<file path="config.mk">
export PLATFORM = ihp-sg13g2
export DESIGN_NAME = key_seq_monitor
export DESIGN_NICKNAME = d
export VERILOG_FILES = /design/src/rtl/keymon_pkg.sv /design/src/rtl/key_match_ctr.sv /design/src/rtl/key_seq_monitor.sv
export SDC_FILE = /design/constraint.sdc
export NUM_CORES = 1
export LEC_CHECK = 0
export ABC_CLOCK_PERIOD_IN_PS = 17300
export BUFFER_PORTS_ARGS = -buffer_cell sg13g2_buf_2
export CAP_MARGIN = 10
export CORE_MARGIN = 25
export CORE_UTILIZATION = 25
export DETAILED_ROUTE_END_ITERATION = 7
export PLACE_DENSITY = 0.48
export SYNTH_ARGS = -nofsm -noshare
export SYNTH_HDL_FRONTEND = slang
export SYNTH_SLANG_ARGS = --single-unit
</file>
<file path="constraint.sdc">
create_clock -name clk_i -period 17.3 [get_ports clk_i]
set_input_delay 3.46 -clock clk_i [delete_from_list [all_inputs] [get_ports clk_i]]
set_output_delay 3.46 -clock clk_i [all_outputs]
set_load 0.02 [all_outputs]
</file>
<file path="src/rtl/keymon_pkg.sv">
// Shared types and default parameters for the key sequence monitor.
// Holds the 2-bit FSM state encoding used on state_o.
package keymon_pkg;

   typedef enum logic [1:0] {
      ST_IDLE  = 2'd0,
      ST_TRACK = 2'd1,
      ST_ALERT = 2'd2
   } state_e;

   localparam int DefKeyWidth     = 128;
   localparam int DefNumPat       = 4;
   localparam int DefCntWidth     = 9;
   localparam int DefThreshold    = 257;
   localparam int DefWindowCycles = 64;

endpackage

</file>
<file path="src/rtl/key_match_ctr.sv">
// One trigger slot: pattern register, key comparator and saturating match counter.
// hit_o looks at the next counter value so the parent can register the alert in the strobe cycle.
module key_match_ctr
   import keymon_pkg::*;
#(
   parameter int KeyWidth  = DefKeyWidth,
   parameter int CntWidth  = DefCntWidth,
   parameter int Threshold = DefThreshold
) (
   input  logic                clk_i,
   input  logic                rst_i,
   input  logic                pat_we_i,
   input  logic [KeyWidth-1:0] pat_i,
   input  logic                en_i,
   input  logic                strobe_i,
   input  logic [KeyWidth-1:0] key_i,
   input  logic                clr_i,
   output logic [CntWidth-1:0] cnt_o,
   output logic                hit_o
);

   localparam logic [CntWidth-1:0] ThrCnt = CntWidth'(Threshold);

   logic [KeyWidth-1:0] pat_q;
   logic [CntWidth-1:0] cnt_q;
   logic [CntWidth-1:0] cnt_d;

   // Zeroing (clear, pattern rewrite, disable) outranks a same-cycle strobe.
   always_comb begin
      cnt_d = cnt_q;
      if (clr_i || pat_we_i || !en_i) begin
         cnt_d = '0;
      end else if (strobe_i) begin
         if (pat_q == key_i) begin
            if (cnt_q < ThrCnt) cnt_d = cnt_q + 1'b1;
         end else begin
            cnt_d = '0;
         end
      end
   end

   always_ff @(posedge clk_i or posedge rst_i) begin
      if (rst_i) begin
         pat_q <= '0;
         cnt_q <= '0;
      end else begin
         if (pat_we_i) pat_q <= pat_i;
         cnt_q <= cnt_d;
      end
   end

   assign cnt_o = cnt_q;
   assign hit_o = (cnt_d == ThrCnt);

endmodule

</file>
<file path="src/rtl/key_seq_monitor.sv">
// Watches sideloaded keys for repeated matches against programmable patterns and
// latches an alert once any pattern matches Threshold strobes in a row.
module key_seq_monitor
   import keymon_pkg::*;
#(
   parameter int KeyWidth     = DefKeyWidth,
   parameter int NumPat       = DefNumPat,
   parameter int CntWidth     = DefCntWidth,
   parameter int Threshold    = DefThreshold,
   parameter int WindowCycles = DefWindowCycles,
   localparam int IdxW        = (NumPat > 1) ? $clog2(NumPat) : 1
) (
   input  logic                clk_i,
   input  logic                rst_i,
   input  logic                cfg_we_i,
   input  logic [IdxW-1:0]     cfg_idx_i,
   input  logic [KeyWidth-1:0] cfg_pat_i,
   input  logic [NumPat-1:0]   cfg_en_i,
   input  logic                key_valid_i,
   input  logic [KeyWidth-1:0] key_i,
   input  logic                clear_i,
   output logic                alert_o,
   output logic [IdxW-1:0]     alert_idx_o,
   output logic [CntWidth-1:0] max_cnt_o,
   output logic [1:0]          state_o
);

   localparam int IdleW = $clog2(WindowCycles + 1);
   localparam logic [IdleW-1:0] IdleLast = IdleW'(WindowCycles - 1);

   if (Threshold < 1 || Threshold > (2 ** CntWidth) - 1) begin : g_bad_threshold
      $error("key_seq_monitor: Threshold out of range for CntWidth");
   end
   if (NumPat < 1 || NumPat > 16) begin : g_bad_numpat
      $error("key_seq_monitor: NumPat must be 1..16");
   end

   state_e              state_q, state_d;
   logic                alert_q, alert_d;
   logic [IdxW-1:0]     idx_q, idx_d, hit_idx;
   logic [IdleW-1:0]    idle_q, idle_d;
   logic [NumPat-1:0]   hit, nz;
   logic [CntWidth-1:0] cnt [NumPat];
   logic [CntWidth-1:0] max_cnt;
   logic                strobe, timeout, ctr_clr, any_hit, any_nz;

   assign strobe  = key_valid_i && (state_q != ST_ALERT) && !clear_i;
   assign timeout = (state_q == ST_TRACK) && !key_valid_i && (idle_q == IdleLast);
   assign ctr_clr = clear_i || timeout;

   for (genvar g = 0; g < NumPat; g++) begin : g_pat
      key_match_ctr #(
         .KeyWidth  (KeyWidth),
         .CntWidth  (CntWidth),
         .Threshold (Threshold)
      ) u_ctr (
         .clk_i    (clk_i),
         .rst_i    (rst_i),
         .pat_we_i (cfg_we_i && (cfg_idx_i == IdxW'(g))),
         .pat_i    (cfg_pat_i),
         .en_i     (cfg_en_i[g]),
         .strobe_i (strobe),
         .key_i    (key_i),
         .clr_i    (ctr_clr),
         .cnt_o    (cnt[g]),
         .hit_o    (hit[g])
      );
      assign nz[g] = |cnt[g];
   end

   assign any_hit = |hit;
   assign any_nz  = |nz;

   // Descending scan so the lowest hitting index is the one left standing.
   always_comb begin
      hit_idx = '0;
      for (int i = NumPat - 1; i >= 0; i--) begin
         if (hit[i]) hit_idx = IdxW'(i);
      end
   end

   always_comb begin
      max_cnt = '0;
      for (int i = 0; i < NumPat; i++) begin
         if (cnt[i] > max_cnt) max_cnt = cnt[i];
      end
   end

   always_comb begin
      idle_d = '0;
      if (!clear_i && (state_q == ST_TRACK) && !key_valid_i && !timeout) begin
         idle_d = idle_q + 1'b1;
      end
   end

   always_comb begin
      state_d = state_q;
      alert_d = alert_q;
      idx_d   = idx_q;
      if (clear_i) begin
         state_d = ST_IDLE;
         alert_d = 1'b0;
         idx_d   = '0;
      end else begin
         unique case (state_q)
            ST_IDLE: begin
               if (any_hit) begin
                  state_d = ST_ALERT;
                  alert_d = 1'b1;
                  idx_d   = hit_idx;
               end else if (any_nz) begin
                  state_d = ST_TRACK;
               end
            end
            ST_TRACK: begin
               if (any_hit) begin
                  state_d = ST_ALERT;
                  alert_d = 1'b1;
                  idx_d   = hit_idx;
               end else if (timeout || !any_nz) begin
                  state_d = ST_IDLE;
               end
            end
            ST_ALERT: state_d = ST_ALERT;
            default:  state_d = ST_IDLE;
         endcase
      end
   end

   always_ff @(posedge clk_i or posedge rst_i) begin
      if (rst_i) begin
         state_q <= ST_IDLE;
         alert_q <= 1'b0;
         idx_q   <= '0;
         idle_q  <= '0;
      end else begin
         state_q <= state_d;
         alert_q <= alert_d;
         idx_q   <= idx_d;
         idle_q  <= idle_d;
      end
   end

   assign alert_o     = alert_q;
   assign alert_idx_o = idx_q;
   assign max_cnt_o   = max_cnt;
   assign state_o     = state_q;

endmodule
</file>
==> results of run 1 <==
## metrics by stage
stage | setup WS, ns | hold WS [ns]
after floorplan | 4.23 | 0.259
after global placement | 10.09 | 0.273
after detailed placement | 10.04 | 0.275
after CTS | 9.61 | 0.284
after global routing | 9.19 | 0.305
final | 9.60 | 0.281
## cell type report
type                       instances  area share
multi-input combinational       1648       0.387
inverter                          73     0.00675
clock buffer                      97      0.0744
sequential                       560       0.464
timing repair buffer             477      0.0672
antenna                            1   0.0000921
## layout by cell type, fill, tap and decap left out, types with 2 or more instances in the layout
| master | instances |
|---|---|
| and3_1 | 7 |
| nor2b_2 | 2 |
| a21o_1 | 4 |
| a22oi_1 | 30 |
| buf_16 | 97 |
| xnor2_1 | 309 |
| a21oi_2 | 2 |
| and2_1 | 12 |
| nand3b_1 | 3 |
| buf_2 | 280 |
| nand3_1 | 33 |
| and2_2 | 2 |
| nor4_1 | 82 |
| nor2b_1 | 18 |
| or4_1 | 5 |
| nand2_1 | 46 |
| buf_1 | 197 |
| xor2_1 | 193 |
| inv_1 | 72 |
| mux2_1 | 529 |
| nand2b_1 | 51 |
| a221oi_1 | 12 |
| a21oi_1 | 31 |
| nand2b_2 | 2 |
| o21ai_1 | 39 |
| nand4_1 | 112 |
| or2_1 | 10 |
| nor3_1 | 21 |
| and4_1 | 5 |
| dfrbpq_1 | 560 |
| or3_1 | 5 |
| nor2_1 | 80 |
## critical path: cells and delay by family (launching register included)
family | cells | cell delay, ns
simple gates | 5 | 0.92
buf+inv | 4 | 0.67
mux | 3 | 0.68
flops | 1 | 0.24
compound gates | 5 | 1.39
## worst min-delay path by stage
| stage | from | to | slack, ns | cells past startpoint |
|---|---|---|---|---|
| global route | idle_q[6] | idle_q[6] | 0.30 | 2 |
| CTS | idle_q[6] | idle_q[6] | 0.28 | 2 |
| global placement | idle_q[6] | idle_q[6] | 0.27 | 2 |
| detailed placement | idle_q[6] | idle_q[6] | 0.27 | 2 |
| finish | idle_q[6] | idle_q[6] | 0.28 | 2 |
| floorplan | idle_q[6] | idle_q[6] | 0.26 | 2 |
## per-layer routing
| metal | track usage | vias up | part of all wire |
|---|---|---|---|
| Metal5 | 0 | - | 0.00039 |
| Metal1 | - | 9740 | - |
| Metal4 | 0.000795 | 10 | 0.016 |
| Metal3 | 0.140 | 307 | 0.48 |
| Metal2 | 0.182 | 9662 | 0.50 |
## flip-flops by register name, indices dropped and copies added, names as in the netlist
| signal | cells |
|---|---|
| alert_idx_o | 2 |
| g_pat.u_ctr.cnt_o | 36 |
| g_pat.u_ctr.pat_q | 512 |
| idle_q | 7 |
| state_o | 2 |
| alert_o | 1 |
## power groups by stage
stage / Clock (mW) / Sequential, mW / Combinational (mW)
6_report: 1.25 / 2.11 / 0.495
5_1_grt: 1.29 / 2.12 / 0.534
4_1_cts: 1.24 / 2.11 / 0.497
3_5_place_dp: 0 / 2.12 / 0.496
3_3_place_gp: 0 / 2.12 / 0.497
2_1_floorplan: 0 / 2.16 / 0.307
## cells by family (layout without fill, tap and decap cells)
| kind of cell | count (synthesis) | count (layout) | share of synthesized area |
|---|---|---|---|
| buffers and inverters | 334 | 647 | 0.0498 |
| xor gates and xnor gates | 502 | 502 | 0.138 |
| AOI/OAI and AO/OA | 118 | 118 | 0.0229 |
| other | 0 | 1 | 0 |
| DFF | 560 | 560 | 0.518 |
| and+or+nand+nor | 498 | 498 | 0.0902 |
| muxes | 530 | 530 | 0.182 |
==> run summary, run 1 <==
Router iterations before antenna repair: 4
Final WL: 164,000 µm
Die height: 510 µm
Startpoint Class: flip-flop
Metal2 wire length: 81,900 µm
Post-route cell area: 0.0591 mm²
Largest net degree at the start of global routing: 17
Setup TNS: 0 ns
Vias in the first global route: 21.7k
Worst R2R Path Depth: 14
Design Power: 3.85 mW
Status: complete, but fails checks
Distinct cell type count after synthesis: 38
Clock sinks: 560
Total gr overflow: 0
Die ar.: 0.260 mm²
Combinational Power Share: 0.129
CTS tree: done
1st-iter DRT viols: 1,248
Yosys Warn Count: 1
DRT antenna net count: 0
Tmin final: 7.70 ns
Synth top area cells: dfrbpq_1, mux2_1, xnor2_1
Fill cells: 13.8k
Row cnt: 121
RD Place Congestion: 0.520
CTS hold repair buffers: 0
Later-pin clock latency in the skew report: 0.35 ns
Unrepaired setup endpoints after global routing: false
Psw: 0.781 mW
Final Util: 0.281
Initial antenna violation count: 5
Achievable Freq: 130 MHz
Synth area leader: dfrbpq_1
Worst slew pin tran: 0.787 ns
Placed Cells: 2,758
Register area share after synthesis: 0.518
PwrDens: 65.2 mW/mm²
Syn_nets: 2,809
Area fraction of the dominant cell type after synthesis: 0.518
Worst r2r src: g_pat[2].u_ctr.pat_q[20]
Worst Path Required: 13.84 ns
Post-synthesis instance area: 0.0530 mm²
CTS buffer count: 87
H-tree depth: 4
WL Metal4: 2550 µm
DP Area: 0.0547 mm²
Slew HR: 0.686
DR WL Metal3: 79,100 µm
CP Capture Type: primary output
Mean post-synth cell area: 20.8 µm²
Power share of the clock group: 0.324
Vias: 19.7k
Synthesized flop and latch total: 560
Max clock buf depth: 3
Fin nets: 3,114
CP Launch Point: g_pat[1].u_ctr.cnt_o[7]
CP arrival: 4.24 ns
Boundary Pins: 281
Initial Utilization: 0.252
Vias per std cell: 6.90
Most common cell on crit path: buf_1
VDD IR max: 0.718 mV
Root buffer cell: buf_16
Final Max Slew Viols: 0
Most common flop cell mapped by yosys: dfrbpq_1
Resized Gates After CTS: 0
Global Route Usage Sum: 0.0798
Max incr delay on CP: 0.50 ns
Core Region: 0.210 mm²
Number of port buffers: 280
Most frequent cells after synthesis: dfrbpq_1, mux2_1, xnor2_1
Failing checks: fanout limit
Max-fanout violation count: 1
Reg2reg setup slack: 13.94 ns
Crit path kind: flip-flop to primary output
Tap cells: 0
Post-Synthesis Cells: 2,542
DR DRC count: 0
Chip Width: 510 µm
Sequential power share: 0.547
Cells along the critical path: buf_1 > nor2b_1 > a21oi_2 > nand3_1 > o21ai_1 > mux2_2 > a221oi_1 > nand4_1 > buf_1 > nand2_1 > buf_1 > mux2_1 > or4_1 > a22oi_1 > a21oi_2 > mux2_1 > buf_2
Clock slew at reported path FFs: 0.03 ns
First-pass GRT wire length: 217,000 µm
Leakage: 9840 nW
Final Non-Filler Cells: 2,856
Drt wl/cell: 57.3 µm
# Post-CTS Setup Buffers: 0
Fraction of layout cells with a size suffix above 1: 0.136
P_int: 3.06 mW
Final Skew: 0.0181 ns
Storage element area: 0.0274 mm²
Critical Path Fanout Max: 8
Reg2reg end: alert_idx_o[0]
Max_cap viols: 0
CP max-delay cell: nand4_1
Final hold viol count: 0
Final worst-path cycle share: 0.445
Switching part of the total power: 0.203
Most frequent cell after synthesis: dfrbpq_1
Multi-input logic area: 0.0229 mm²
Worst Hold Class: flip-flop to flip-flop
HPWL Detailed: 137,000 µm
Setup Viol. Count Final: 0
Worst setup path end: max_cnt_o[3]
Area grow syn2layout: 11.6%
Note: power is estimated with default switching activity, not from simulation.
==> run 2: changes to the inputs <==
--- a/config.mk
+++ b/config.mk
@@ -5,13 +5,14 @@
 export SDC_FILE = /design/constraint.sdc
 export NUM_CORES = 1
 export LEC_CHECK = 0
-export ABC_CLOCK_PERIOD_IN_PS = 17300
+export ABC_AREA = 1
+export ABC_CLOCK_PERIOD_IN_PS = 6370
 export BUFFER_PORTS_ARGS = -buffer_cell sg13g2_buf_2
 export CAP_MARGIN = 10
 export CORE_MARGIN = 25
 export CORE_UTILIZATION = 25
 export DETAILED_ROUTE_END_ITERATION = 7
-export PLACE_DENSITY = 0.48
+export PLACE_DENSITY = 0.5
 export SYNTH_ARGS = -nofsm -noshare
 export SYNTH_HDL_FRONTEND = slang
 export SYNTH_SLANG_ARGS = --single-unit
==> constraint.sdc (replaced) <==
create_clock -name clk_i -period 6.37 [get_ports clk_i]
set_input_delay 1.274 -clock clk_i [delete_from_list [all_inputs] [get_ports clk_i]]
set_output_delay 1.274 -clock clk_i [all_outputs]
set_load 0.02 [all_outputs]
==> run 2 against run 1 <==
Effect of this change:
- the flow still finishes with violations (fanout limit)
- wire length up 4.0%
- register-to-register slack worse by 12 ns
- die area fell by 0.67%
- non-clock buffer count up 72
- clock skew fell by 0.0075 ns
- critical endpoint is now max_cnt_o[4]
- largest cell class unchanged
- largest power group unchanged
- highest routed layer unchanged
==> run summary, run 2 <==
CTS tree: done
Most frequent cell after synthesis: nand2_1
Uppermost routed layer: Metal5
WL Metal4: 5110 µm (+100%)
Worst R2R Path Depth: 19 (+5)
Failing checks: fanout limit
Synth top area cells: dfrbpq_1, o21ai_1, nand2_1
CP arrival: 3.70 ns (-0.54 ns)
Vias: 24.3k (+23%)
Chip Width: 509 µm (-0.34%)
Fin nets: 3,934 (+26%)
Total gr overflow: 0 (unchanged)
Crit path kind: flip-flop to primary output
VDD IR max: 15.1 mV (+2000%)
Slew HR: 0.716 (+0.0294)
Post-synthesis instance area: 0.0526 mm² (-0.74%)
Largest net degree at the start of global routing: 17 (unchanged)
Leakage: 9550 nW (-2.9%)
Register area share after synthesis: 0.522 (+0.00389)
1st-iter DRT viols: 1,604 (+29%)
Resized Gates After CTS: 0 (unchanged)
Global Route Usage Sum: 0.0833 (+0.00347)
Die ar.: 0.259 mm² (-0.67%)
Vias per std cell: 6.62 (-4.1%)
Router iterations before antenna repair: 5 (+1)
Status: complete, but fails checks
CTS hold repair buffers: 0 (unchanged)
Most frequent cells after synthesis: nand2_1, dfrbpq_1, o21ai_1
Root buffer cell: buf_16
Biggest register: g_pat.u_ctr.pat_q
Setup TNS: 0 ns (unchanged)
Core Region: 0.208 mm² (-1.2%)
Setup Viol. Count Final: 0 (unchanged)
Most common cell after layout, fill and taps aside: nand2_1
Number of port buffers: 280 (unchanged)
Initial Utilization: 0.253 (+0.00127)
Clock sinks: 560 (unchanged)
Startpoint Class: flip-flop
Most frequent cells in the layout: nand2_1, dfrbpq_1, o21ai_1
Reg2reg setup slack: 2.38 ns (-11.56 ns)
PwrDens: 173 mW/mm² (+170%)
Drt wl/cell: 46.2 µm (-19%)
H-tree depth: 4 (unchanged)
Max clock buf depth: 3 (unchanged)
Final Skew: 0.0106 ns (-0.00750 ns)
Tap cells: 0 (unchanged)
Tmin final: 4.97 ns
Achievable Freq: 201 MHz
Mean post-synth cell area: 15.9 µm² (-24%)
Fraction of layout cells with a size suffix above 1: 0.118 (-0.0182)
Clock slew at reported path FFs: 0.03 ns (about the same)
Die height: 509 µm (-0.34%)
CTS buffer count: 88 (+1.1%)
Post-Synthesis Cells: 3,310 (+30%)
Worst Hold Class: flip-flop to flip-flop
Final WL: 170,000 µm (+4.0%)
Area fraction of the dominant cell type after synthesis: 0.522 (+0.00389)
Critical Path Fanout Max: 8 (unchanged)
# Post-CTS Setup Buffers: 0 (unchanged)
Unrepaired setup endpoints after global routing: false
Fill cells: 14.1k (+2.2%)
Worst slew pin tran: 0.713 ns (-0.0738 ns)
Row cnt: 120 (-0.83%)
Vias in the first global route: 25.2k (+16%)
Max incr delay on CP: 0.30 ns (-0.20 ns)
First-pass GRT wire length: 230,000 µm (+5.9%)
Worst r2r src: g_pat[2].u_ctr.pat_q[4]
Final worst-path cycle share: 0.780
Area grow syn2layout: 12.7%
Multi-input logic area: 0.0212 mm² (-7.3%)
Synth area leader: dfrbpq_1
Synthesized flop and latch total: 560 (unchanged)
Distinct cell type count after synthesis: 30 (-21%)
Metal2 wire length: 80,500 µm (-1.6%)
Max_cap viols: 0 (unchanged)
Initial antenna violation count: 4 (-1)
Worst Path Required: 5.10 ns (-8.74 ns)
HPWL Detailed: 143,000 µm (+4.6%)
Later-pin clock latency in the skew report: 0.35 ns (about the same)
DR DRC count: 0 (unchanged)
Reg2reg end: alert_idx_o[0]
Final hold viol count: 0 (unchanged)
Syn_nets: 3,577 (+27%)
Design Power: 10.2 mW (+170%)
CP Launch Point: g_pat[1].u_ctr.cnt_o[1]
DR WL Metal3: 83,200 µm (+5.2%)
DRT antenna net count: 0 (unchanged)
Final Max Slew Viols: 0 (unchanged)
Most common cell on crit path: nand2_2
CP Capture Type: primary output
Max reg flops: 512 (unchanged)
Storage element area: 0.0274 mm² (unchanged)
Yosys Warn Count: 1 (unchanged)
RD Place Congestion: 0.556 (+6.9%)
Worst setup path end: max_cnt_o[4]
Max-fanout violation count: 1 (unchanged)
CP max-delay cell: nand3b_1
Most common flop cell mapped by yosys: dfrbpq_1
Boundary Pins: 281 (unchanged)
## run 2: cell types whose count changed after synthesis, moves of 28 or more
| cell | delta |
|---|---|
| nand2_1 | +590 |
| mux2_1 | -529 |
| o21ai_1 | +504 |
| inv_1 | +215 |
| xnor2_1 | -188 |
| xor2_1 | +119 |
| nand4_1 | -62 |
| nor3_1 | +46 |
| nand2_2 | +39 |
| nor2_1 | +38 |
| nand2b_1 | -37 |
| buf_1 | +35 |
| nand3_1 | +28 |
## run 2: final cells by class
class / instances / area share
Clock buffer: 98 / 0.0750
Timing Repair Buffer: 549 / 0.0758
Sequential cell: 560 / 0.463
Inverter: 296 / 0.0278
Antenna cell: 2 / 0.000184
Multi-Input combinational cell: 2172 / 0.358
Clock inverter: 1 / 0.000122
## run 2: per-layer routing
metal	up-vias	GRT usage
Metal1	11900	-
Metal2	11900	0.184
Metal3	591	0.148
Metal4	39	0.00228
Metal5	-	0.00158
## run 2: through the flow
| step | std cells | setup slack [ns] | util | instance area, µm² | hold slack (ns) |
|---|---|---|---|---|---|
| 2_1_floorplan | 3310 | 0.163 | - | 52600 | 0.246 |
| 3_3_place_gp | 3577 | 1.15 | 0.264 | 54800 | 0.264 |
| 3_5_place_dp | 3577 | 1.26 | 0.264 | 54800 | 0.262 |
| 4_1_cts | 3676 | 1.34 | 0.285 | 59200 | 0.271 |
| 5_1_grt | 3677 | 0.885 | 0.285 | 59200 | 0.298 |
| 6_report | 3678 | 1.40 | 0.285 | 59300 | 0.270 |
## run 2: how the worst min path moves through the flow
stage,start,to,slack (ns),cells past startpoint
floorplan,idle_q[0],idle_q[0],0.25,1
global placement,idle_q[0],idle_q[0],0.26,1
detailed placement,idle_q[0],idle_q[0],0.26,1
CTS,idle_q[0],idle_q[0],0.27,1
global route,idle_q[6],idle_q[6],0.30,2
finish,idle_q[0],idle_q[0],0.27,1
## run 2: logic make-up (layout without fill, tap and decap cells)
logic type | Yosys count | after routing | share of synthesized area
AO/OA/AOI/OAI | 617 | 617 | 0.109
XOR/XNOR | 433 | 433 | 0.120
buffers and inverters | 578 | 944 | 0.0747
flip-flops | 560 | 560 | 0.522
other | 0 | 2 | 0
AND/OR/NAND/NOR | 1122 | 1122 | 0.175
## run 2: report_power, final
part           total, mW  switching [mW]  internal, mW
combinational       1.23           0.785         0.440
sequential          5.61           0.231          5.38
clock               3.40            1.16          2.23
## run 2: worst max-delay path: cells and delay by family (launching register included)
| family | cells | cell delay (ns) |
|---|---|---|
| AOI/OAI and AO/OA | 3 | 0.48 |
| buffers and inverters | 7 | 0.90 |
| DFF | 1 | 0.27 |
| and+or+nand+nor | 21 | 1.65 |
==> run 3: changes to the inputs <==
--- a/config.mk
+++ b/config.mk
@@ -6,7 +6,7 @@
 export NUM_CORES = 1
 export LEC_CHECK = 0
 export ABC_AREA = 1
-export ABC_CLOCK_PERIOD_IN_PS = 6370
+export ABC_CLOCK_PERIOD_IN_PS = 4300
 export BUFFER_PORTS_ARGS = -buffer_cell sg13g2_buf_2
 export CAP_MARGIN = 10
 export CORE_MARGIN = 25
==> constraint.sdc (replaced) <==
create_clock -name clk_i -period 4.3 [get_ports clk_i]
set_input_delay 0.86 -clock clk_i [delete_from_list [all_inputs] [get_ports clk_i]]
set_output_delay 0.86 -clock clk_i [all_outputs]
set_load 0.02 [all_outputs]
==> run 3 against run 2 <==
Effect of this change:
- the flow still finishes with violations (fanout limit)
- worst setup slack lost 1.1 ns
- via count grew 0.91%
- wire length grew 0.97%
- cell area grew 0.73%
- global-route usage grew 0.051 points
- hold slack gained 0.0015 ns
- count of clock-buffer cells in the layout shrank 1
- critical path type unchanged
- non-clock buffer count grew 47
- sequential cell count is the same
- register-to-register slack lost 1.6 ns
==> run summary, run 3 (synthesis results as in run 2) <==
Final hold viol count: 0 (unchanged)
Root buffer cell: buf_16
Initial Utilization: 0.253 (unchanged)
Biggest register: g_pat.u_ctr.pat_q
Fraction of layout cells with a size suffix above 1: 0.124 (+0.00637)
Later-pin clock latency in the skew report: 0.35 ns (about the same)
Tap cells: 0 (unchanged)
Max_cap viols: 0 (unchanged)
Status: complete, but fails checks
Row cnt: 120 (unchanged)
P_int: 11.9 mW (+48%)
Area grow syn2layout: 13.5%
Final Non-Filler Cells: 3,721 (+1.2%)
Achievable Freq: 250 MHz
Cells on Worst Hold Path: 1 (unchanged)
Worst slack, placed: -0.235 ns (-1.50 ns)
Worst setup margin: 0.305 ns (-1.10 ns)
Worst slew pin tran: 0.651 ns (-0.0623 ns)
DR DRC count: 0 (unchanged)
Worst Hold Class: flip-flop to flip-flop
Final Util: 0.287 (+0.00207)
Core Region: 0.208 mm² (unchanged)
Leakage: 9540 nW (-0.11%)
Vias: 24.6k (+0.91%)
Router iterations before antenna repair: 5 (unchanged)
CTS tree: done
CP max-delay cell: dfrbpq_2
Boundary Pins: 281 (unchanged)
Max reg flops: 512 (unchanged)
HPWL Detailed: 143,000 µm (+0.38%)
Worst R2R Path Depth: 18 (-1)
CTS buffer count: 87 (-1.1%)
Startpoint Class: flip-flop
Max incr delay on CP: 0.24 ns (-0.06 ns)
Worst Path Required: 3.44 ns (-1.66 ns)
Clock slew at reported path FFs: 0.03 ns (about the same)
RD Place Congestion: 0.545 (-2.1%)
Drt wl/cell: 46.1 µm (-0.20%)
Slew HR: 0.740 (+0.0248)
Largest net degree at the start of global routing: 17 (unchanged)
First-pass GRT wire length: 231,000 µm (+0.61%)
Most common cell on crit path: nand2_2
Die height: 509 µm (unchanged)
Final Max Slew Viols: 0 (unchanged)
Critical Path Fanout Max: 8 (unchanged)
1st-iter DRT viols: 1,693 (+5.5%)
PwrDens: 254 mW/mm² (+47%)
Global Route Usage Sum: 0.0838 (+0.000508)
Chip Width: 509 µm (unchanged)
Final WL: 172,000 µm (+0.97%)
Clock sinks: 560 (unchanged)
Number of port buffers: 280 (unchanged)
Switching part of the total power: 0.214 (+0.00150)
Fin nets: 3,980 (+1.2%)
ANT cells: 0 (-2)
WL Metal4: 5440 µm (+6.4%)
Placed Cells: 3,598 (+0.59%)
Max-fanout violation count: 1 (unchanged)
Die ar.: 0.259 mm² (unchanged)
Failing checks: fanout limit
Tmin final: 4.00 ns
Final worst-path cycle share: 0.929
Setup Viol. Count Final: 0 (unchanged)
Most common cell after layout, fill and taps aside: nand2_1
Vias in the first global route: 25.1k (-0.24%)
Max clock buf depth: 3 (unchanged)
Sequential power share: 0.548 (about the same)
Power share of the clock group: 0.331 (about the same)
CP arrival: 3.14 ns (-0.56 ns)
Final Skew: 0.0150 ns (+0.00446 ns)
Design Power: 15.2 mW (+48%)
Crit path kind: flip-flop to primary output
DRT antenna net count: 0 (unchanged)
Uppermost routed layer: Metal5
Hold Slack: 0.271 ns (+0.00146 ns)
Initial antenna violation count: 5 (+1)
Psw: 3.25 mW (+49%)
Combinational Power Share: 0.121 (about the same)
Most frequent cells in the layout: nand2_1, dfrbpq_1, o21ai_1
DR WL Metal3: 83,300 µm (+0.10%)
Vias per std cell: 6.60 (-0.25%)
Metal2 wire length: 82,800 µm (+2.8%)
Total gr overflow: 0 (unchanged)
CP Capture Type: primary output
VDD IR max: 12.1 mV (-20%)
CTS hold repair buffers: 0 (unchanged)
H-tree depth: 4 (unchanged)
## run 3: cell count changes in the layout (fill, tap and decap cells not counted), moves of 3 or more
cell	delta
buf_1	+34
buf_2	+7
buf_4	+3
buf_8	+3
dfrbpq_1	-6
dfrbpq_2	+6
nand2_1	-7
nand2_2	+7
## run 3: metal layers
layer / global-route usage / up-vias
Metal5: 0 / -
Metal4: 0.00129 / 15
Metal3: 0.147 / 586
Metal2: 0.190 / 12000
Metal1: - / 12000
## run 3: path summary, 6_finish.rpt
kind	startpoint	to	slack, ns
max	g_pat[0].u_ctr.cnt_o[1]	max_cnt_o[2]	0.30
min	idle_q[0]	idle_q[0]	0.27
max reg2reg	g_pat[2].u_ctr.pat_q[4]	alert_o	0.74
min reg2reg	idle_q[0]	idle_q[0]	0.27
max in group asynchronous	rst_i	g_pat[1].u_ctr.pat_q[45]	2.23
min in group asynchronous	rst_i	g_pat[3].u_ctr.pat_q[64]	0.79
## run 3: power by group through the flow
stage	combinational [mW]	clock (mW)	sequential (mW)
floorplan	1.08	0	8.31
global placement	1.79	0	8.35
detailed placement	1.80	0	8.35
CTS	1.81	5.01	8.30
global route	2.01	5.20	8.36
finish	1.84	5.02	8.31
## run 3: worst max-delay path, delay by kind of cell, from the launching register on
kind	cells	cell delay, ns
simple gates	30	1.82
buf+inv	6	0.58
flops	1	0.24
compound gates	1	0.17
## run 3: layout make-up
cell class | instances | area [µm²]
Sequential cell | 560 | 27400
Multi-Input combinational cell | 2172 | 21300
Fill cell | 14000 | 148000
Inverter | 296 | 1650
Timing Repair Buffer | 596 | 4920
Clock buffer | 97 | 4400
## run 3: repair_timing
action	in CTS	in global routing
gates resized for setup	2	26
pin swaps	2	17
setup buffers	2	24
setup endpoints to repair	8	12
endpoints found under the hold margin	0	0
## run 3: stage by stage
step / cell area, µm² / TNS (ns)
global route: 59700 / -0.344
detailed placement: 55000 / -0.837
finish: 59700 / 0
CTS: 59400 / 0
floorplan: 52600 / 0
global placement: 55000 / -0.634
